`config.mk`:
```
export PLATFORM = ihp-sg13g2
export DESIGN_NAME = counter_display_gen_flat
export DESIGN_NICKNAME = d
export VERILOG_FILES = /design/src/rtl/counter_display_gen_if.sv /design/src/rtl/counter_display_gen.sv /design/src/flat_wrapper.sv
export SDC_FILE = /design/constraint.sdc
export NUM_CORES = 1
export LEC_CHECK = 0
export BUFFER_PORTS_ARGS = -buffer_cell sg13g2_buf_2
export CORE_UTILIZATION = 45
export DETAILED_ROUTE_END_ITERATION = 10
export GPL_TIMING_DRIVEN = 0
export HOLD_SLACK_MARGIN = 0.05
export PLACE_DENSITY = 0.74
export SYNTH_ARGS = -nofsm -noshare
export SYNTH_HDL_FRONTEND = slang
export SYNTH_SLANG_ARGS = --single-unit
export TNS_END_PERCENT = 100
```
`constraint.sdc`:
```
create_clock -name clock -period 1.4 [get_ports clock]
set_input_delay 0.07 -clock clock [delete_from_list [all_inputs] [get_ports clock]]
set_output_delay 0.07 -clock clock [all_outputs]
set_load 0.005 [all_outputs]
```
`src/rtl/counter_display_gen_if.sv`:
```
// Control/display bundle for counter_display_gen.
// Inputs: switch, trigger, up_down, hold. Outputs: AN, seven, count.
interface counter_display_gen_if #(
    parameter int NDIG = 4
);
    logic                switch;
    logic                trigger;
    logic                up_down;
    logic                hold;
    logic [NDIG-1:0]     AN;
    logic [6:0]          seven;
    logic [4*NDIG-1:0]   count;

    // Stimulus side: drives the controls, observes the display and count.
    modport master (
        output switch,
        output trigger,
        output up_down,
        output hold,
        input  AN,
        input  seven,
        input  count
    );

    // Design side.
    modport slave (
        input  switch,
        input  trigger,
        input  up_down,
        input  hold,
        output AN,
        output seven,
        output count
    );
endinterface

```
`src/rtl/counter_display_gen.sv`:
```
// Event counter (button or periodic tick) with multiplexed hex 7-seg scan.
// Ports: clock, reset (sync, active-high); bus.switch/trigger/up_down/hold in;
//        bus.AN (active-low digit enables), bus.seven {g..a} active-low, bus.count out.
module counter_display_gen #(
    parameter int NDIG       = 4,
    parameter int TICK_DIV   = 50_000_000,
    parameter int SCAN_DIV   = 50_000,
    parameter int DEB_CYCLES = 500_000
) (
    input  logic                 clock,
    input  logic                 reset,
    counter_display_gen_if.slave bus
);
    localparam int COUNT_W = 4 * NDIG;
    localparam int TICK_W  = $clog2(TICK_DIV);
    localparam int SCAN_W  = (SCAN_DIV > 1) ? $clog2(SCAN_DIV) : 1;
    localparam int DEB_W   = $clog2(DEB_CYCLES + 1);
    localparam int IDX_W   = (NDIG > 1) ? $clog2(NDIG) : 1;

    localparam logic [TICK_W-1:0] TICK_LAST = TICK_W'(TICK_DIV - 1);
    localparam logic [SCAN_W-1:0] SCAN_LAST = SCAN_W'(SCAN_DIV - 1);
    localparam logic [DEB_W-1:0]  DEB_LAST  = DEB_W'(DEB_CYCLES - 1);
    localparam logic [IDX_W-1:0]  IDX_LAST  = IDX_W'(NDIG - 1);

    function automatic logic [6:0] hex7(input logic [3:0] v);
        logic [6:0] s;
        case (v)
            4'h0:    s = 7'b1000000;
            4'h1:    s = 7'b1111001;
            4'h2:    s = 7'b0100100;
            4'h3:    s = 7'b0110000;
            4'h4:    s = 7'b0011001;
            4'h5:    s = 7'b0010010;
            4'h6:    s = 7'b0000010;
            4'h7:    s = 7'b1111000;
            4'h8:    s = 7'b0000000;
            4'h9:    s = 7'b0010000;
            4'hA:    s = 7'b0001000;
            4'hB:    s = 7'b0000011;
            4'hC:    s = 7'b1000110;
            4'hD:    s = 7'b0100001;
            4'hE:    s = 7'b0000110;
            default: s = 7'b0001110;
        endcase
        return s;
    endfunction

    logic               sync1_q, sync1_d;
    logic               sync2_q, sync2_d;
    logic               clean_q, clean_d;
    logic               prev_q, prev_d;
    logic [DEB_W-1:0]   deb_q, deb_d;
    logic [TICK_W-1:0]  tick_q, tick_d;
    logic [SCAN_W-1:0]  scan_q, scan_d;
    logic [IDX_W-1:0]   idx_q, idx_d;
    logic [NDIG-1:0]    an_q, an_d;
    logic [6:0]         seven_q, seven_d;
    logic [COUNT_W-1:0] count_q, count_d;

    logic               press;
    logic               tick;
    logic               step;
    logic [IDX_W-1:0]   idx_nxt;

    always_comb begin
        sync1_d = bus.trigger;
        sync2_d = sync1_q;
        clean_d = clean_q;
        prev_d  = clean_q;
        deb_d   = '0;
        tick_d  = tick_q;
        scan_d  = scan_q;
        idx_d   = idx_q;
        an_d    = an_q;
        seven_d = seven_q;
        count_d = count_q;
        idx_nxt = '0;

        // Debounce: a run of samples disagreeing with clean is counted;
        // any agreeing sample clears the run.
        if (sync2_q != clean_q) begin
            if (deb_q == DEB_LAST) begin
                clean_d = sync2_q;
            end else begin
                deb_d = deb_q + DEB_W'(1);
            end
        end

        press = clean_q & ~prev_q;

        // Prescaler parked at 0 in button mode so entering auto mode
        // always waits a full period before the first tick.
        tick = bus.switch && (tick_q == TICK_LAST);
        if (!bus.switch || tick) begin
            tick_d = '0;
        end else begin
            tick_d = tick_q + TICK_W'(1);
        end

        step = bus.switch ? tick : press;
        if (step && !bus.hold) begin
            count_d = bus.up_down ? count_q + COUNT_W'(1)
                                  : count_q - COUNT_W'(1);
        end

        if (scan_q == SCAN_LAST) begin
            scan_d  = '0;
            idx_nxt = (idx_q == IDX_LAST) ? '0 : idx_q + IDX_W'(1);
            idx_d   = idx_nxt;
            an_d    = ~(NDIG'(1) << idx_nxt);
            seven_d = hex7(count_q[{idx_nxt, 2'b00} +: 4]);
        end else begin
            scan_d = scan_q + SCAN_W'(1);
        end
    end

    always_ff @(posedge clock) begin
        if (reset) begin
            sync1_q <= 1'b0;
            sync2_q <= 1'b0;
            clean_q <= 1'b0;
            prev_q  <= 1'b0;
            deb_q   <= '0;
            tick_q  <= '0;
            scan_q  <= '0;
            idx_q   <= '0;
            an_q    <= ~NDIG'(1);
            seven_q <= 7'b1000000;
            count_q <= '0;
        end else begin
            sync1_q <= sync1_d;
            sync2_q <= sync2_d;
            clean_q <= clean_d;
            prev_q  <= prev_d;
            deb_q   <= deb_d;
            tick_q  <= tick_d;
            scan_q  <= scan_d;
            idx_q   <= idx_d;
            an_q    <= an_d;
            seven_q <= seven_d;
            count_q <= count_d;
        end
    end

    assign bus.AN    = an_q;
    assign bus.seven = seven_q;
    assign bus.count = count_q;
endmodule

```
`src/flat_wrapper.sv`:
```
// flat-port wrapper written by rule: the top's interface ports become plain ports
module counter_display_gen_flat 
#(
    parameter int NDIG       = 4,
    parameter int TICK_DIV   = 50_000_000,
    parameter int SCAN_DIV   = 50_000,
    parameter int DEB_CYCLES = 500_000
)
  (clock, reset, bus_switch, bus_trigger, bus_up_down, bus_hold, bus_AN, bus_seven, bus_count);
  counter_display_gen_if #(.NDIG(NDIG)) bus_i ();
  input  logic clock;
  input  logic reset;
  input wire logic [$bits(bus_i.switch)-1:0] bus_switch;
  input wire logic [$bits(bus_i.trigger)-1:0] bus_trigger;
  input wire logic [$bits(bus_i.up_down)-1:0] bus_up_down;
  input wire logic [$bits(bus_i.hold)-1:0] bus_hold;
  output wire logic [$bits(bus_i.AN)-1:0] bus_AN;
  output wire logic [$bits(bus_i.seven)-1:0] bus_seven;
  output wire logic [$bits(bus_i.count)-1:0] bus_count;
  assign bus_i.switch = bus_switch;
  assign bus_i.trigger = bus_trigger;
  assign bus_i.up_down = bus_up_down;
  assign bus_i.hold = bus_hold;
  assign bus_AN = bus_i.AN;
  assign bus_seven = bus_i.seven;
  assign bus_count = bus_i.count;
  counter_display_gen #(.NDIG(NDIG), .TICK_DIV(TICK_DIV), .SCAN_DIV(SCAN_DIV), .DEB_CYCLES(DEB_CYCLES)) u_core (.clock(clock), .reset(reset), .bus(bus_i));
endmodule
```
`ihp-sg13g2_excerpts/config.mk`:
```
# Some lines of ihp-sg13g2/config.mk
# A value set with ?= is a default, which the design's own settings replace.
export DONT_USE_CELLS += \
sg13g2_lgcp_1 \
sg13g2_sighold \
sg13g2_slgcp_1 \
sg13g2_dfrbp_2
export IO_PLACER_V ?= Metal2
export IO_PLACER_H ?= Metal3
export CORE_MARGIN ?= 17.5
export PLACE_DENSITY ?= 0.65
export MIN_ROUTING_LAYER    ?= Metal2
export MAX_ROUTING_LAYER    ?= Metal5
```
`ihp-sg13g2_excerpts/tech.lef`:
```
# Some lines of ihp-sg13g2/lef/sg13g2_tech.lef
LAYER Metal2
  TYPE ROUTING ;
  DIRECTION VERTICAL ;
  PITCH 0.48 ;
  WIDTH 0.20 ;
END Metal2
LAYER Metal3
  TYPE ROUTING ;
  DIRECTION HORIZONTAL ;
  PITCH 0.42 ;
  WIDTH 0.20 ;
END Metal3
LAYER Metal4
  TYPE ROUTING ;
  DIRECTION VERTICAL ;
  PITCH 0.48 ;
  WIDTH 0.20 ;
END Metal4
LAYER Metal5
  TYPE ROUTING ;
  DIRECTION HORIZONTAL ;
  PITCH 0.42 ;
  WIDTH 0.20 ;
END Metal5
# Some lines of ihp-sg13g2/lef/sg13g2_stdcell.lef
SITE CoreSite
  CLASS CORE ;
  SIZE 0.48 BY 3.78 ;
END CoreSite
```
`ihp-sg13g2_excerpts/setRC.tcl`:
```
# Some lines of ihp-sg13g2/setRC.tcl
# Resistance in kohm and capacitance in pF, per um of wire. Final timing uses extracted values instead.
set_layer_rc -layer Metal2 -resistance 2.53519E-03 -capacitance 1.69121E-04
set_layer_rc -layer Metal3 -resistance 1.54329E-03 -capacitance 1.82832E-04
set_layer_rc -layer Metal4 -resistance 6.31424E-04 -capacitance 1.66454E-04
set_layer_rc -layer Metal5 -resistance 6.84051E-04 -capacitance 8.57431E-05
set_wire_rc -signal -resistance 2.07259E-03 -capacitance 1.73072E-04
set_wire_rc -clock -resistance 2.48603E-03 -capacitance 1.44812E-04
```
`ihp-sg13g2_excerpts/cells.lib`:
```
/* Excerpt of the cell library that the flow read, with its values unchanged. It holds, for a
   selection of cell families, the type with the most total area after synthesis of run 1. It also
   covers part of the worst setup path after synthesis of run 1. Delay tables are given for some
   arcs of that path, cut to the rows and columns near its slews and loads. Everything else is left
   out. */
/* ihp-sg13g2/lib/sg13g2_stdcell_typ_1p20V_25C.lib */
library (sg13g2_stdcell_typ_1p20V_25C) {
  delay_model : table_lookup;
  capacitive_load_unit (1,pf);
  leakage_power_unit : "1pW";
  time_unit : "1ns";
  voltage_unit : "1V";
  nom_temperature : 25;
  nom_voltage : 1.2;
  operating_conditions (sg13g2_stdcell_typ_1p20V_25C) {
    process : 1;
    temperature : 25;
    voltage : 1.2;
  }
  lu_table_template (TIMING_DELAY_7x7ds1) {
    variable_1 : input_net_transition;
    variable_2 : total_output_net_capacitance;
  }
  cell (sg13g2_and4_1) {
    area : 14.5152;
    pin (X) {
      direction : "output";
      function : "(A*B*C*D)";
      timing () {
        related_pin : "C";
        timing_sense : positive_unate;
        timing_type : combinational;
        cell_rise (TIMING_DELAY_7x7ds1) {
          index_1 ("0.0966, 0.174, 0.3294");
          index_2 ("0.001, 0.0234, 0.039");
          values ( \
            "0.163985, 0.247489, 0.292928", \
            "0.185561, 0.270213, 0.315775", \
            "0.219531, 0.307341, 0.353256" \
          );
        }
      }
    }
    pin (A) {
      direction : "input";
      capacitance : 0.00236977;
    }
    pin (B) {
      direction : "input";
      capacitance : 0.00249579;
    }
    pin (C) {
      direction : "input";
      capacitance : 0.00249119;
    }
    pin (D) {
      direction : "input";
      capacitance : 0.00249915;
    }
  }
  cell (sg13g2_buf_2) {
    area : 9.072;
    pin (X) {
      direction : "output";
      function : "A";
      timing () {
        related_pin : "A";
        timing_sense : positive_unate;
        timing_type : combinational;
        cell_rise (TIMING_DELAY_7x7ds1) {
          index_1 ("0.0186, 0.0966, 0.174");
          index_2 ("0.001, 0.0468");
          values ( \
            "0.0560683, 0.126202", \
            "0.0935084, 0.164723", \
            "0.117733, 0.190429" \
          );
        }
      }
    }
    pin (A) {
      direction : "input";
      capacitance : 0.00261926;
    }
  }
  cell (sg13g2_dfrbpq_1) {
    area : 48.9888;
    cell_leakage_power : 510.516;
    pin (Q) {
      direction : "output";
      function : "IQ";
      timing () {
        related_pin : "CLK";
        timing_sense : non_unate;
        timing_type : rising_edge;
        cell_rise (TIMING_DELAY_7x7ds1) {
          index_1 ("0.0186, 0.0966");
          index_2 ("0.001, 0.0234");
          values ( \
            "0.156312, 0.221556", \
            "0.193883, 0.259702" \
          );
        }
      }
    }
    pin (CLK) {
      direction : "input";
      capacitance : 0.00276968;
    }
    pin (D) {
      direction : "input";
      capacitance : 0.00141962;
    }
    pin (RESET_B) {
      direction : "input";
      capacitance : 0.00508666;
    }
    ff (IQ,IQN) {
      clear : "RESET_B'";
      clocked_on : "CLK";
      next_state : "D";
    }
  }
  cell (sg13g2_nand2_1) {
    area : 7.2576;
    cell_leakage_power : 81.2456;
    pin (Y) {
      direction : "output";
      function : "!(A*B)";
    }
    pin (A) {
      direction : "input";
      capacitance : 0.00288593;
    }
    pin (B) {
      direction : "input";
      capacitance : 0.00297812;
    }
  }
  cell (sg13g2_nand4_1) {
    area : 10.8864;
    pin (Y) {
      direction : "output";
      function : "!(A*B*C*D)";
      timing () {
        related_pin : "A";
        timing_sense : negative_unate;
        timing_type : combinational;
        cell_fall (TIMING_DELAY_7x7ds1) {
          index_1 ("0.0186, 0.0966");
          index_2 ("0.001, 0.0234");
          values ( \
            "0.0571422, 0.23621", \
            "0.0832838, 0.269501" \
          );
        }
      }
    }
    pin (A) {
      direction : "input";
      capacitance : 0.00287103;
    }
    pin (B) {
      direction : "input";
      capacitance : 0.00301034;
    }
    pin (C) {
      direction : "input";
      capacitance : 0.00302907;
    }
    pin (D) {
      direction : "input";
      capacitance : 0.00299934;
    }
  }
  cell (sg13g2_nor2_1) {
    area : 7.2576;
    cell_leakage_power : 82.9235;
    pin (Y) {
      direction : "output";
      function : "!(A+B)";
    }
    pin (A) {
      direction : "input";
      capacitance : 0.00304068;
    }
    pin (B) {
      direction : "input";
      capacitance : 0.00291906;
    }
  }
  cell (sg13g2_nor2_2) {
    area : 10.8864;
    pin (Y) {
      direction : "output";
      function : "!(A+B)";
      timing () {
        related_pin : "B";
        timing_sense : negative_unate;
        timing_type : combinational;
        cell_rise (TIMING_DELAY_7x7ds1) {
          index_1 ("0.0186, 0.0966");
          index_2 ("0.001, 0.0234");
          values ( \
            "0.0310609, 0.0993172", \
            "0.0515849, 0.133242" \
          );
        }
      }
    }
    pin (A) {
      direction : "input";
      capacitance : 0.00580332;
    }
    pin (B) {
      direction : "input";
      capacitance : 0.00560432;
    }
  }
  cell (sg13g2_xor2_1) {
    area : 14.5152;
    cell_leakage_power : 184.817;
    pin (X) {
      direction : "output";
      function : "(A^B)";
    }
    pin (A) {
      direction : "input";
      capacitance : 0.00574527;
    }
    pin (B) {
      direction : "input";
      capacitance : 0.00513561;
    }
  }
}
```
Word level (Yosys, flattened, before mapping) --
Memory sizes are Yosys's and may differ from the RTL's. A register that Yosys moved wholly into a read port is not among the register bits. Index checks and enable logic that the tools add are counted.
Word-level totals: output and inout port bits 27, input port bits 6, logic and storage cells 40, flip-flop bits (word level) 87, ROM bits 112, memories kept 1
Memory list:
- (no name shown) | depth 16, width 7, rd ports 1, clocked after Yosys merged registers in 1, wr ports 0, line counter_display_gen.sv:27 | case (v)
Cells by class: bitwise gates (word level) 4, $add $sub $neg 6, mux-type cells 3, shifts and indexed selects 2, equality and inequality tests 5, reduce and logical (&&, ||, !) cells 9
Operator list (number):
- $add 16x1->16 const B | 2
- $add 26x1->26 const B | 1
- $eq 26x26->1 const B | 1
- $add 19x1->19 const B | 1
- $eq 19x19->1 const B | 1
- $eq 16x16->1 const B | 1
- $mux 16 | 1
- $shiftx 16x5->4 | 1
- $sub 16x1->16 const B | 1
- $not 4->4 | 1
- $reduce_or 2->1 | 2
- $shl 1x2->4 const A | 1
- $reduce_or 3->1 | 1
- $add 2x1->2 const B | 1
- $eq 2x2->1 const B | 1
- $logic_and 1x1->1 | 2
- $logic_not 1->1 | 2
- $mux 2 | 1
- $not 1->1 | 2
- $reduce_and 2->1 | 1
- $and 1x1->1 | 1
- $logic_or 1x1->1 | 1
- $mux 1 | 1
- $ne 1x1->1 | 1

Longest topological paths before layout --
Gate-level depths: netlist of run 1.
depth after elaboration 4, gate-level depth with buffers 9, depth with buffers taken out 6

Worst setup path after synthesis of run 1 --
Ideal clock, no wire load.
kind register to register, start register u_core.deb_q[0], end register u_core.deb_q[17], period minus slack after synthesis 1.374 ns, data required time 1.280 ns, slack 0.026 ns, setup time 0.120 ns, data arrival time 1.255 ns, buffers on the path 1, stages on the path, launching flop included 8, cells stage by stage dfrbpq_1 -> nand4_1 -> nor4_2 -> and4_1 -> buf_2 -> nand3_1 -> xor2_1 -> nor2_2
Between the ends: longest elaborated chain between the ends 2, elaborated cells between the ends (all ways) 3, those cells by class 1 x add/sub; 1 x eq/ne; 1 x reduce/logical
RTL lines:
- from (decl) | line counter_display_gen.sv:52 | logic [DEB_W-1:0] deb_q, deb_d;
- from (signal assigned) | line counter_display_gen.sv:123 | deb_q <= '0;
- from (signal assigned) | line counter_display_gen.sv:135 | deb_q <= deb_d;
- parallel branches: the longest is 2 deep, another holds $add 19x1->19
Parallel ways; which one is timed is not known. A chain may end at the register's enable or synchronous reset.

Worst setup path in the final report of run 1 --
start register u_core.tick_q[11], end register u_core.count_q[6] (netlist: u_core.bus.count[6])
Between the ends: longest elaborated chain between the ends 4
RTL lines:
- from (decl) | line counter_display_gen.sv:53 | logic [TICK_W-1:0] tick_q, tick_d;
- from (signal assigned) | line counter_display_gen.sv:136 | tick_q <= tick_d;
- $eq 26x26->1 | line counter_display_gen.sv:93 | tick = bus.switch && (tick_q == TICK_LAST);
- $logic_and 1x1->1 | line counter_display_gen.sv:93
- $mux 1 | line counter_display_gen.sv:100 | step = bus.switch ? tick : press;
- $logic_and 1x1->1 | line counter_display_gen.sv:101 | if (step && !bus.hold) begin
- to (signal assigned) | line counter_display_gen.sv:141 | count_q <= count_d;
- to (decl) | line counter_display_gen.sv:58 | logic [COUNT_W-1:0] count_q, count_d;
Every way passes these cells.

Use of the excerpt's cells after synthesis of run 1 --
Instances and area:
- dfrbpq_1 | number 94, area of all instances 4604.9 um^2
- nor2_1 | number 99, area of all instances 718.5 um^2
- xor2_1 | number 35, area of all instances 508.0 um^2
- nand2_1 | number 37, area of all instances 268.5 um^2
- nand4_1 | number 14, area of all instances 152.4 um^2
- and4_1 | number 4, area of all instances 58.1 um^2
- buf_2 | number 6, area of all instances 54.4 um^2
- nor2_2 | number 2, area of all instances 21.8 um^2
- types not in the excerpt (24) | number 245, area of all instances 2667.1 um^2
- total | number 536, area of all instances 9053.8 um^2

Slew, load and delay along the worst setup path after synthesis of run 1 --
Ideal clock, no wire load.
Start of the path: kind register to register, launch clock arrival 0.0000 ns
Arcs:
- dfrbpq_1 | pins CLK to Q, edges rise to rise, input transition 0.0000 ns, output load 0.0174 pF, cell delay 0.1951 ns
- nand4_1 | pins A to Y, edges rise to fall, input transition 0.0802 ns, output load 0.0166 pF, cell delay 0.2063 ns
- nor4_2 | pins C to Y, edges fall to rise, input transition 0.2162 ns, output load 0.0263 pF, cell delay 0.2993 ns
- and4_1 | pins C to X, edges rise to rise, input transition 0.2899 ns, output load 0.0027 pF, cell delay 0.2174 ns
- buf_2 | pins A to X, edges rise to rise, input transition 0.0416 ns, output load 0.0144 pF, cell delay 0.0878 ns
- nand3_1 | pins C to Y, edges rise to fall, input transition 0.0419 ns, output load 0.0050 pF, cell delay 0.0896 ns
- xor2_1 | pins B to X, edges fall to fall, input transition 0.0738 ns, output load 0.0055 pF, cell delay 0.1154 ns
- nor2_2 | pins B to Y, edges fall to rise, input transition 0.0613 ns, output load 0.0014 pF, cell delay 0.0437 ns
End of the path: data arrival time 1.2545 ns, data required time 1.2802 ns, slack 0.0257 ns

==> results of run 1 <==
[metrics by stage]
step	hold WS (ns)	setup TNS [ns]	total power (µW)	utilization, %
after CTS	0.1201	-0.05874	6298	57.09
after floorplan	0.1601	0	3746	-
after detailed placement	0.2272	-9.769	3774	51.37
after global routing	0.1493	-2.141	6427	58.88
after global placement	0.2250	-4.429	3766	50.67
final	0.1267	-0.5383	6261	58.88
[critical path: cells and delay by family (launching register included)]
kind	cells	cell delay, ns
buffers and inverters	3	0.29
muxes	1	0.16
DFF	1	0.18
AOI/OAI and AO/OA	2	0.22
and+or+nand+nor	3	0.49
[power by group through the flow]
stage	Sequential, µW	Combinational (µW)	Clock [µW]
after floorplan	3670	74.3	0
after CTS	3640	110	2550
final	3640	120	2500
after detailed placement	3670	101	0
after global placement	3670	92.7	0
after global routing	3640	137	2650
[area by class of cell]
class | count | area, µm²
fillers | 1020 | 8116
flip-flops and latches | 94 | 4636
multi-input cells | 392 | 4235
repair buffers | 100 | 981.6
clock buffers | 17 | 749.3
tie cells | 94 | 682.2
plain buffers | 28 | 255.8
inverters | 13 | 70.76
clock inverters | 2 | 10.89
[how the worst max path moves through the flow]
| stage | to | cells past startpoint | slack [ns] |
|---|---|---|---|
| after floorplan | u_core.deb_q[17]$_SDFF_PP0_ | 7 | 0.03 |
| after global routing | u_core.bus.count[14]$_SDFFE_PP0P_ | 9 | -0.13 |
| after global placement | u_core.bus.count[6]$_SDFFE_PP0P_ | 9 | -0.21 |
| after CTS | u_core.bus.count[7]$_SDFFE_PP0P_ | 9 | -0.02 |
| final | u_core.bus.count[6]$_SDFFE_PP0P_ | 9 | -0.06 |
| after detailed placement | u_core.bus.count[14]$_SDFFE_PP0P_ | 10 | -0.34 |
[registers in the layout (all words and copies together) (netlist names)]
signal,count
u_core.tick_q,26
u_core.bus.AN,4
u_core.sync1_q,1
u_core.sync2_q,1
u_core.idx_q,2
u_core.bus.seven,7
u_core.deb_q,19
u_core.clean_q,1
u_core.scan_q,16
u_core.prev_q,1
u_core.bus.count,16
[cell families after synthesis]
family / count (synthesis) / synth area share, %
XOR/XNOR: 66 / 10.58
AO/OA/AOI/OAI: 48 / 5.230
buffers and inverters: 49 / 3.788
other: 1 / 0.08016
AND/OR/NAND/NOR: 263 / 25.57
flip-flops: 94 / 50.86
multiplexers: 15 / 3.888
[cells in the final DEF (no fill, tap or decap), types with 22 or more instances in the layout]
cell type	instances
sg13g2_nor2_1	95
sg13g2_tiehi	94
sg13g2_dfrbpq_1	77
sg13g2_buf_1	62
sg13g2_buf_2	48
sg13g2_nand2_1	35
sg13g2_xor2_1	35
sg13g2_xnor2_1	31
sg13g2_nand3_1	25
sg13g2_o21ai_1	22
[repair_timing]
item,CTS,global route
pin swaps,14,28
resized for setup,36,44
setup buffers,22,28
endpoints found under the setup margin,60,53
hold buffers,3,0
cloned,0,0
endpoints found under the hold margin,4,0
[per-layer routing]
layer / up-vias / wire length (µm)
Metal3: 120 / 6031
Metal2: 1806 / 8942
Metal5: - / 0
Metal4: 0 / 632
Metal1: 2181 / -
==> results, run 1 <==
- The clock passes through at most 2 buffers.
- The clock tree from TritonCTS is done.
- The minimum period implied by the final worst setup slack is 1.463 ns.
- The total I/O pin count is 33.
- The number of antenna violations at the first check in global routing is 0.
- STA puts the critical path data required time at 1.57 ns.
- In this run the most used layer during global routing was Metal2.
- The critical path in this run is classified as flop to flop.
- The number of well taps is 0.
- The via count of the first global-routing pass is 4009.
- The clock latency on the worst-skew pair is 0.29 ns.
- The die boundary height is 176.8 µm.
- The area of all placed cells without fillers is 11620 µm².
- The floorplan step defined a die boundary enclosing 31270 µm².
- The synthesized design contains 94 register bits.
- The first global-routing pass estimated 24.47 mm of wire.
- Setup violations remaining at the end of the flow were counted as 14.
- The worst pin sits at a relative slew slack of 91.20%.
- The most critical setup path has its startpoint at u_core.tick_q[11]$_SDFF_PP0_.
- The floorplan step set the die width to 176.8 µm.
- The number of antenna diodes is 0.
- Timing would allow up to 0.6835 GHz.
- Of the total power, the clock network draws 39.9%.
- Excluding fillers, the count of instances in the completed layout stands at 740.
- The number of rows in the core area is 37.
- In this run the worst hold path is classified as primary input to flop.
- The area growth from synthesis to layout is 28.36%.
- The placed cell area is 10140 µm².
- The netlist area before placement is 9054 µm².
- The startpoint identified for the worst register-to-register timing path is u_core.tick_q[11]$_SDFF_PP0_.
- Ranked by total cell area, the synthesized netlist is headed by sg13g2_dfrbpq_1 (51%), sg13g2_nor2_1 (7.9%), sg13g2_xor2_1 (5.6%).
- STA classifies the critical path startpoint as a flop.
- For this design the ratio of total power to cell area is 538.7 nW/µm².
- The path depth of the worst reg2reg path is 9.
- The clock transition at the registers of the reported paths is 0.03 ns.
- In this run the biggest area consumer among cell types represents 50.86% of the synthesized area.
- The flow ran to the end, but the final reports show violations.
- The analysis attributes to net switching a power of 873.3 µW.
- The wire length per cell after detailed routing is 21.09 µm.
- Sequential cells burn 58.2% of the power.
- The maximum resistive drop on vdd is 0.009002 V.
- The setup check on the worst reg-to-reg path leaves a slack of -0.06 ns.
- The number of nets in the final layout is 746.
- In the global route stage, Metal2 resource usage came out at 18.09%.
- The final reports fail on max-fanout violations, negative setup slack.
- The share of synthesized area occupied by flip-flops and latches is 50.86%.
- The number of vias after detailed routing is 4107.
- The first-pass detailed-route iteration total is 4.
- The hold-critical path endpoint is u_core.tick_q[5]$_SDFF_PP0_.
- After detailed routing, the total wire length is 15.61 mm.
- At the pin with the least slew margin, the transition time is 0.2208 ns.
- The count of nets left with antenna violations once routing finished came out at 0.
- The post-synthesis average cell area is 16.89 µm².
- The count of buffers from port buffering is 30.
- The top fanout value on the critical path is 3.
- Global routing consumed, on the Metal4 layer, 0% of the routing resources.
- The synthesized design spends more area on one cell type than any other, namely sg13g2_dfrbpq_1.
- The worst path uses 104.5% of the clock period.
- The clock root buffer is sg13g2_buf_8.
- The total area inside the core boundary comes to 19740 µm².
- The capture point of the worst reg-to-reg path is u_core.bus.count[6]$_SDFFE_PP0P_.
- The worst hold path begins at reset.
- The H-tree was split into 4 levels.
- After legalization and detailed placement, the total HPWL measured 10.90 mm.
- The total clock buffers created by CTS is 17.
- The count of final max-slew check failures came to 0.
- The setup slack of the critical path after layout is -0.06299 ns.
- Across every metal layer, demand over resource in global routing totals 6.644%.
- The count of final hold-check violations was 0.
- The first routing iteration left 214 violations.
- The total instance count after detailed placement is 678.
- The total congestion overflow after global routing is 0.
- The max-fanout violation count is 1.
- Across the run, the number of max-cap violations was 0.
- The distinct cell type count after synthesis is 32.
- The clock skew after layout is 0.006497 ns.
- Routability-driven placement finished with a final weighted congestion of 0.4619.
- The maximum number of pins on one net before global-route repair is 17.
- The commonest cells after synthesis are sg13g2_nor2_1 (99), sg13g2_dfrbpq_1 (94), sg13g2_nand2_1 (37).
- For this run, the number of Yosys warnings is 1.
- In the synthesized netlist, the number of instances is 536.
- The internal power of the cells totals 5387 µW.
- In the final layout, the share of cells above drive strength 1 is 17.03%.
- The most used flip-flop cell after synthesis is sg13g2_dfrbpq_1.
- Along the worst hold path, the cell count comes to 3.
- For this design, the sink count on the clock tree is 94.
- The largest stage delay on the critical path is 0.22 ns.
- Timing analysis after detailed placement gives a worst setup slack of -0.3356 ns.
- The cell with the largest stage delay on the worst path is sg13g2_or4_1.
- Among all cell types in the netlist, the one instantiated most often is sg13g2_nor2_1.
- The worst setup path is captured at a flop.
- The effective utilization at floorplan is 45.87%.
- Per report_power, the combinational group accounts for 1.9% of the total.
- The cell leakage power is 0.5752 µW.
- STA puts the critical path data arrival time at 1.64 ns.
- The Metal3 track utilization from global routing is 9.454%.
- Net switching is 13.95% of the power.
- The via density per instance is 5.550.
- For this run, design rule violations remaining after detail routing come to 0.
- Walking the worst path, the cells encountered are or4_1 > nor4_2 > nand4_1 > buf_2 > a21o_1 > buf_8 > buf_1 > a21oi_2 > mux2_1.
- Setup repair after global routing could not meet its margin everywhere.
No activity file was read; power rests on OpenSTA's default activity.
==> run 2: changes to the inputs <==
- ABC_CLOCK_PERIOD_IN_PS: not set -> 1400
- CELL_PAD_IN_SITES_DETAIL_PLACEMENT: not set -> 1
- CELL_PAD_IN_SITES_GLOBAL_PLACEMENT: not set -> 2
- CORE_UTILIZATION: 45 -> 37
- CTS_BUF_LIST: not set -> sg13g2_buf_16
- PLACE_DENSITY: 0.74 -> 0.85
==> results, run 2 (synthesis gave the netlist of run 1 again) <==
- The flow ran to the end, but the final reports show violations.
- The final reports fail on max-fanout violations, negative setup slack.
- The element type at the critical path end is a flop.
- The total die area is 36650 µm² (+17%).
- The total global-route track usage is 6.524% (-0.12 points).
- The overall power after layout came to 6353 µW (+1.5%).
- The max-fanout violation count is 1 (unchanged).
- The number of rows in the core area is 41 (+11%).
- The effective utilization at floorplan is 37.45% (-8.4 points).
- The combined flip-flop and latch cell area is 4639 µm² (about the same).
- The clock transition at the registers of the reported paths is 0.02 ns (about the same).
- The via count of the first global-routing pass is 4425 (+10%).
- The number of nets still failing antenna checks after routing came to 0 (unchanged).
- The count of final hold-check violations is 0 (unchanged).
- The number of buffers between clock root and the deepest sink is 2 (unchanged).
- The via density per instance is 5.490 (-1.1%).
- In the layout the commonest cells are sg13g2_nor2_1 (94), sg13g2_tiehi (94), sg13g2_dfrbpq_1 (75).
- The post-DP HPWL is 12.19 mm (+12%).
- The Metal4 wirelength from detailed routing came to 120 µm (-81%).
- The Metal3 layer wire length in the routed design is 6.865 mm (+14%).
- The layout-stage area growth over the synthesis result is 29.40%.
- The number of fillers in the final layout is 1642 (+61%).
- The top fanout value on the critical path is 8 (+5).
- The part of the cycle the worst path needs came to 100.5% (-4.0 points).
- The level count of the clock H-tree is 4 (unchanged).
- The area of all placed cells without fillers is 11720 µm² (+0.81%).
- The setup slack of the critical path after layout is -0.006687 ns (+0.05630 ns).
- The total I/O pin count is 33 (unchanged).
- The total number of clock tree sinks is 94 (unchanged).
- The number of antenna violations at the first check in global routing is 0 (unchanged).
- The final cell utilization of the core is 48.46% (-10 points).
- The die span in x was 191.4 µm (+8.2%).
- The maximum number of pins on one net before global-route repair was 17 (unchanged).
- The tree is rooted in a sg13g2_buf_16.
- The number of flip-flops under the largest register name is 26 (unchanged).
- The wire length per cell after detailed routing came to 23.02 µm (+9.1%).
- The cell leakage power is 0.7735 µW (+34%).
- The clock skew after layout is 0.006575 ns (+0.00007845 ns).
- The wire length of the first global-routing pass came to 27.82 mm (+14%).
- The minimum period implied by the final worst setup slack is 1.407 ns (-0.05630 ns).
- The count of buffers from port buffering is 30 (unchanged).
- The clock latency on the worst-skew pair is 0.22 ns (-0.07 ns).
- The routed length on Metal2 is 10.15 mm (+14%).
- The total clock buffers created by CTS is 17 (unchanged).
- The critical path is of the flop to flop type.
- The initial detailed-routing violation count is 204 (-4.7%).
- The first-pass detailed-route iteration total was 4 (unchanged).
- The fraction of final layout cells with drive strength greater than 1 is 17.85% (+0.83 points).
- The class of the tightest hold or removal check is primary input to flop.
- STA classifies the critical path startpoint as a flop.
- The post-route DRC violation count came to 0 (unchanged).
- The die boundary height came to 191.4 µm (+8.2%).
- The maximum clock frequency is 0.7109 GHz (+4.0%).
- The largest registers in the layout are u_core.tick_q: 26 flops, u_core.deb_q: 19 flops.
- The number of vias after detailed routing is 4090 (-0.41%).
- The worst relative slew slack is 91.35% (+0.16 points).
- The final setup violation count is 2 (-12).
- TritonCTS built the clock tree.
- The number of antenna diodes is 0 (unchanged).
- The area of the multi-input gates is 4233 µm² (about the same).
- The total congestion overflow after global routing is 0 (unchanged).
- The final RePlAce weighted congestion is 0.4780 (+3.5%).
- The number of nets in the final layout is 751 (+0.67%).
- After detailed routing, no signal wire sits above Metal5.
- The number of well taps is 0 (unchanged).
- u_core.tick_q holds more flip-flops than any other register.
- The core footprint came to 24180 µm² (+22%).
- The measured slew at the worst slew-check pin is 0.2168 ns (-0.003983 ns).
- The maximum resistive drop on vdd is 0.006255 V (-31%).
- Setup repair after global routing could not meet its margin everywhere.
- The count of final max-slew check failures is 0 (unchanged).
- The number of maximum-capacitance violations came to 0 (unchanged).
- The post-route setup TNS was -0.007262 ns (+0.5310 ns).
- The worst path required time is 1.50 ns (-0.07 ns).
- The data arrival time of the worst path is 1.50 ns (-0.14 ns).
- The placed cell area came to 10140 µm² (unchanged).
- The cell area power density is 542.3 nW/µm² (+0.65%).
- The final routed wirelength across all metal layers is 17.15 mm (+9.9%).
## run 2: cell count changes in the layout (fill, tap and decap cells not counted), moves of 2 or more
cell	delta
sg13g2_dfrbpq_1	-2
sg13g2_buf_1	+3
sg13g2_buf_4	+3
sg13g2_dfrbpq_2	+2
sg13g2_dlygate4sd3_1	-2
## run 2: power by group
| group | total [µW] | internal (µW) | switching [µW] |
|---|---|---|---|
| Clock | 2580 | 1750 | 827 |
| Sequential | 3650 | 3640 | 6.49 |
| Combinational | 124 | 37.7 | 86.4 |
## run 2: cell type report
type | instances | area share (%)
buffer | 26 | 2.091
clock buffer | 17 | 6.582
clock inverter | 2 | 0.09292
inverter | 13 | 0.6040
multi-input combinational | 392 | 36.13
sequential | 94 | 39.60
tie | 94 | 5.823
timing repair buffer | 107 | 9.075
## run 2: worst paths after layout
check	startpoint	end	slack, ns	cells past startpoint
hold / removal	bus_switch	u_core.tick_q[6]$_SDFF_PP0_	0.11	3
setup / recovery	u_core.tick_q[4]$_SDFF_PP0_	u_core.bus.count[6]$_SDFFE_PP0P_	-0.007	9
setup reg to reg	u_core.tick_q[4]$_SDFF_PP0_	u_core.bus.count[6]$_SDFFE_PP0P_	-0.007	9
hold reg to reg	u_core.sync1_q$_SDFF_PP0_	u_core.sync2_q$_SDFF_PP0_	0.27	1
## run 2: routing by layer
layer / vias up / GRT usage (%)
Metal1: 2196 / -
Metal2: 1854 / 17.32
Metal3: 38 / 9.611
Metal4: 2 / 0
Metal5: - / 0
## run 2: metrics by stage
step | std cells | hold slack, ns | worst slack [ns]
2_1_floorplan | 629 | 0.1601 | 0.02568
3_3_place_gp | 659 | 0.2313 | -0.2251
3_5_place_dp | 678 | 0.2338 | -0.4102
4_1_cts | 728 | 0.08615 | -0.02923
5_1_grt | 745 | 0.1074 | -0.09233
6_report | 745 | 0.1090 | -0.006687
## run 2: what timing repair did
action                                  in CTS  in global routing
resized for setup                           59                 36
pin swaps                                   21                 29
hold endpoints to repair                     1                  0
setup buffers                               35                 27
hold buffers                                 1                  0
endpoints found under the setup margin      66                 66
## run 2: critical path, stage by stage (launching register included)
cell	delay (ns)
sg13g2_dfrbpq_1	0.22
sg13g2_nand3_1	0.15
sg13g2_nor2_2	0.10
sg13g2_nand4_1	0.13
sg13g2_buf_2	0.12
sg13g2_a21o_1	0.16
sg13g2_buf_8	0.10
sg13g2_buf_16	0.07
sg13g2_a21oi_2	0.07
sg13g2_mux2_1	0.17
==> run 3: changes to the inputs <==
- CORE_UTILIZATION: 37 -> 35
- PLACE_DENSITY: 0.85 -> 0.82
==> results, run 3 (synthesis gave the netlist of run 1 again) <==
- The die span in x is 195.8 µm (+2.3%).
- The number of maximum-capacitance violations is 0 (unchanged).
- The combinational fraction of design power is 1.9% (about the same).
- The area of all placed cells without fillers came to 11650 µm² (-0.54%).
- CTS placed an instance of sg13g2_buf_16 at the clock tree root.
- The clock transition at the registers of the reported paths is 0.03 ns (about the same).
- The final setup violation count is 1 (-1).
- The part of the cycle the worst path needs is 100.1% (-0.38 points).
- The post-DP HPWL is 12.12 mm (-0.59%).
- The worst setup path is launched from a flop.
- The max-fanout violation count is 1 (unchanged).
- The top fanout value on the critical path is 8 (unchanged).
- The clock skew after layout is 0.006460 ns (-0.0001158 ns).
- The switching power is 896.7 µW (-2.5%).
- The count of final max-slew check failures came to 0 (unchanged).
- The maximum number of pins on one net before global-route repair is 17 (unchanged).
- The post-route DRC violation count came to 0 (unchanged).
- The wire length per cell after detailed routing came to 22.63 µm (-1.7%).
- Traced cell by cell, the critical path runs through or4_1 > nor4_2 > nand4_1 > buf_2 > a21o_2 > buf_8 > buf_16 > a21oi_2 > mux2_1.
- The setup slack of the critical path after layout is -0.001307 ns (+0.005380 ns).
- The number of nets in the final layout is 749 (-0.27%).
- The core footprint is 25450 µm² (+5.3%).
- The measured slew at the worst slew-check pin is 0.2022 ns (-0.01459 ns).
- The maximum clock frequency is 0.7136 GHz (+0.38%).
- Counting flops per register, the top entry is u_core.tick_q.
- Setup repair after global routing could not meet its margin everywhere.
- The total congestion overflow after global routing was 0 (unchanged).
- The post-placement worst setup slack came to -0.4660 ns (-0.05574 ns).
- The total global-route track usage was 6.042% (-0.48 points).
- The worst relative slew slack is 91.94% (+0.58 points).
- The number of flip-flops under the largest register name came to 26 (unchanged).
- The final RePlAce weighted congestion was 0.4724 (-1.2%).
- The slowest stage of the critical path is the sg13g2_or4_1 cell.
- The largest registers in the layout are u_core.tick_q: 26 flops, u_core.deb_q: 19 flops.
- Broken down by cell family, the worst path's largest delay share belongs to simple AND/OR/NAND/NOR gates.
- The number of buffers between clock root and the deepest sink is 2 (unchanged).
- The count of final hold-check violations is 0 (unchanged).
- The top cell types in the final layout, fill and taps aside, are sg13g2_nor2_1 (95), sg13g2_tiehi (94), sg13g2_dfrbpq_1 (72).
- The effective utilization at floorplan is 35.57% (-1.9 points).
- The critical path buffer and inverter count is 3 (unchanged).
- The run finished, with violations left.
- The via count of the first global-routing pass is 4429 (+0.090%).
- The number of nets still failing antenna checks after routing is 0 (unchanged).
- The clock latency on the worst-skew pair is 0.22 ns (about the same).
- The maximum resistive drop on vdd is 0.02162 V (+250%).
- The die boundary height came to 195.8 µm (+2.3%).
- The final routed wirelength across all metal layers is 16.81 mm (-2.0%).
- The cell area power density is 543.1 nW/µm² (+0.15%).
- The total die area is 38350 µm² (+4.7%).
- The worst setup path is of the flop to flop kind.
- The worst-case register-to-register setup slack is -0.001 ns (about the same).
- The count of buffers from port buffering came to 30 (unchanged).
- The critical register-to-register path startpoint is u_core.tick_q[18]$_SDFF_PP0_.
- The wire length of the first global-routing pass is 27.50 mm (-1.1%).
- The clock network fraction of total power is 40.5% (about the same).
- The total I/O pin count is 33 (unchanged).
- The number of rows in the core area was 42 (+2.4%).
- The via density per instance was 5.304 (-3.4%).
- The number of vias after detailed routing is 3941 (-3.6%).
- The minimum period implied by the final worst setup slack is 1.401 ns (-0.005380 ns).
- The fraction of final layout cells with drive strength greater than 1 was 17.63% (-0.22 points).
- TritonCTS built the clock tree.
- The path depth of the worst reg2reg path is 9 (unchanged).
- The number of antenna violations at the first check in global routing was 0 (unchanged).
- The library cell used most frequently in the layout, excluding fill and tap cells, is sg13g2_nor2_1.
- The power share of the sequential group is 57.7% (+0.3 points).
- The total number of clock tree sinks is 94 (unchanged).
- STA classifies the critical path endpoint as a flop.
- The initial detailed-routing violation count came to 188 (-7.8%).
- The number of well taps is 0 (unchanged).
- The placed cell area is 10140 µm² (unchanged).
- The cell leakage power is 0.8537 µW (+10%).
- The layout-stage area growth over the synthesis result is 28.70%.
- The largest stage delay on the critical path was 0.21 ns (about the same).
- The data arrival time of the worst path is 1.50 ns (about the same).
- The tightest min-delay check is of the primary input to flop type.
- The internal cell power is 5430 µW (about the same).
- The number of antenna diodes was 0 (unchanged).
- The level count of the clock H-tree is 4 (unchanged).
- The total clock buffers created by CTS is 17 (unchanged).
- The net switching share of the total power is 14.17% (-0.30 points).
- The first-pass detailed-route iteration total is 4 (unchanged).
- The number of cells on the worst hold path is 3 (unchanged).
- The worst hold path begins at bus_switch.
- The worst path required time was 1.50 ns (about the same).
- The capture point of the worst reg-to-reg path is u_core.bus.count[7]$_SDFFE_PP0P_.
- The hold-critical path endpoint is u_core.tick_q[5]$_SDFF_PP0_.
- The final reports fail on max-fanout violations, negative setup slack.
==> run 3: worst min-delay path: cells and delay by family <==
kind	cells	cell delay (ns)
and+or+nand+nor	2	0.11
buffers and inverters	1	0.08
==> run 3: through the flow <==
step                hold WS [ns]  power, µW  instances  utilization [%]  setup TNS [ns]
floorplan                 0.1601       3746        629                -               0
detailed placement        0.2306       3779        678            39.83          -13.40
global placement          0.2290       3768        659            39.29          -6.658
global route             0.08320       6507        743            45.78          -1.317
finish                   0.08595       6328        743            45.78       -0.001307
CTS                      0.07156       6376        722            44.68        -0.04186
==> run 3: final cells by class <==
type                    instances  area (µm²)
fillers                      1751       13800
flip-flops and latches         94        4645
multi-input cells             392        4218
repair buffers                104       996.1
clock buffers                  17       771.1
tie cells                      94       682.2
plain buffers                  27       257.6
inverters                      13       70.76
clock inverters                 2       10.89
==> run 3: repair_timing <==
action / CTS / global route
endpoints found under the hold margin: 1 / 0
setup endpoints to repair: 63 / 56
resized for setup: 52 / 33
cloned: 0 / 0
setup buffers: 29 / 29
hold buffers: 1 / 0
pin swaps: 17 / 32
==> run 3: layer usage <==
| layer | wire (µm) | global-route usage, % | up-vias |
|---|---|---|---|
| Metal1 | - | - | 2184 |
| Metal2 | 9957 | 16.01 | 1727 |
| Metal3 | 6694 | 8.964 | 30 |
| Metal4 | 160 | 0 | 0 |
| Metal5 | 0 | 0 | - |
==> run 3: how the worst max path moves through the flow <==
stage	startpoint	endpoint	slack, ns	cells after the start
after floorplan	u_core.deb_q[0]$_SDFF_PP0_	u_core.deb_q[17]$_SDFF_PP0_	0.03	7
after global routing	u_core.tick_q[18]$_SDFF_PP0_	u_core.bus.count[7]$_SDFFE_PP0P_	-0.1	9
after detailed placement	u_core.deb_q[0]$_SDFF_PP0_	u_core.deb_q[3]$_SDFF_PP0_	-0.47	9
final	u_core.tick_q[18]$_SDFF_PP0_	u_core.bus.count[7]$_SDFFE_PP0P_	-0.001	9
after global placement	u_core.deb_q[1]$_SDFF_PP0_	u_core.deb_q[17]$_SDFF_PP0_	-0.24	7
after CTS	u_core.tick_q[18]$_SDFF_PP0_	u_core.bus.count[7]$_SDFFE_PP0P_	-0.02	9
==> run 3: power by group through the flow <==
stage | logic, µW | registers (µW) | clock network [µW]
detailed placement | 104 | 3670 | 0
CTS | 111 | 3650 | 2620
finish | 118 | 3650 | 2560
global route | 138 | 3650 | 2720
global placement | 94.4 | 3670 | 0
floorplan | 74.3 | 3670 | 0
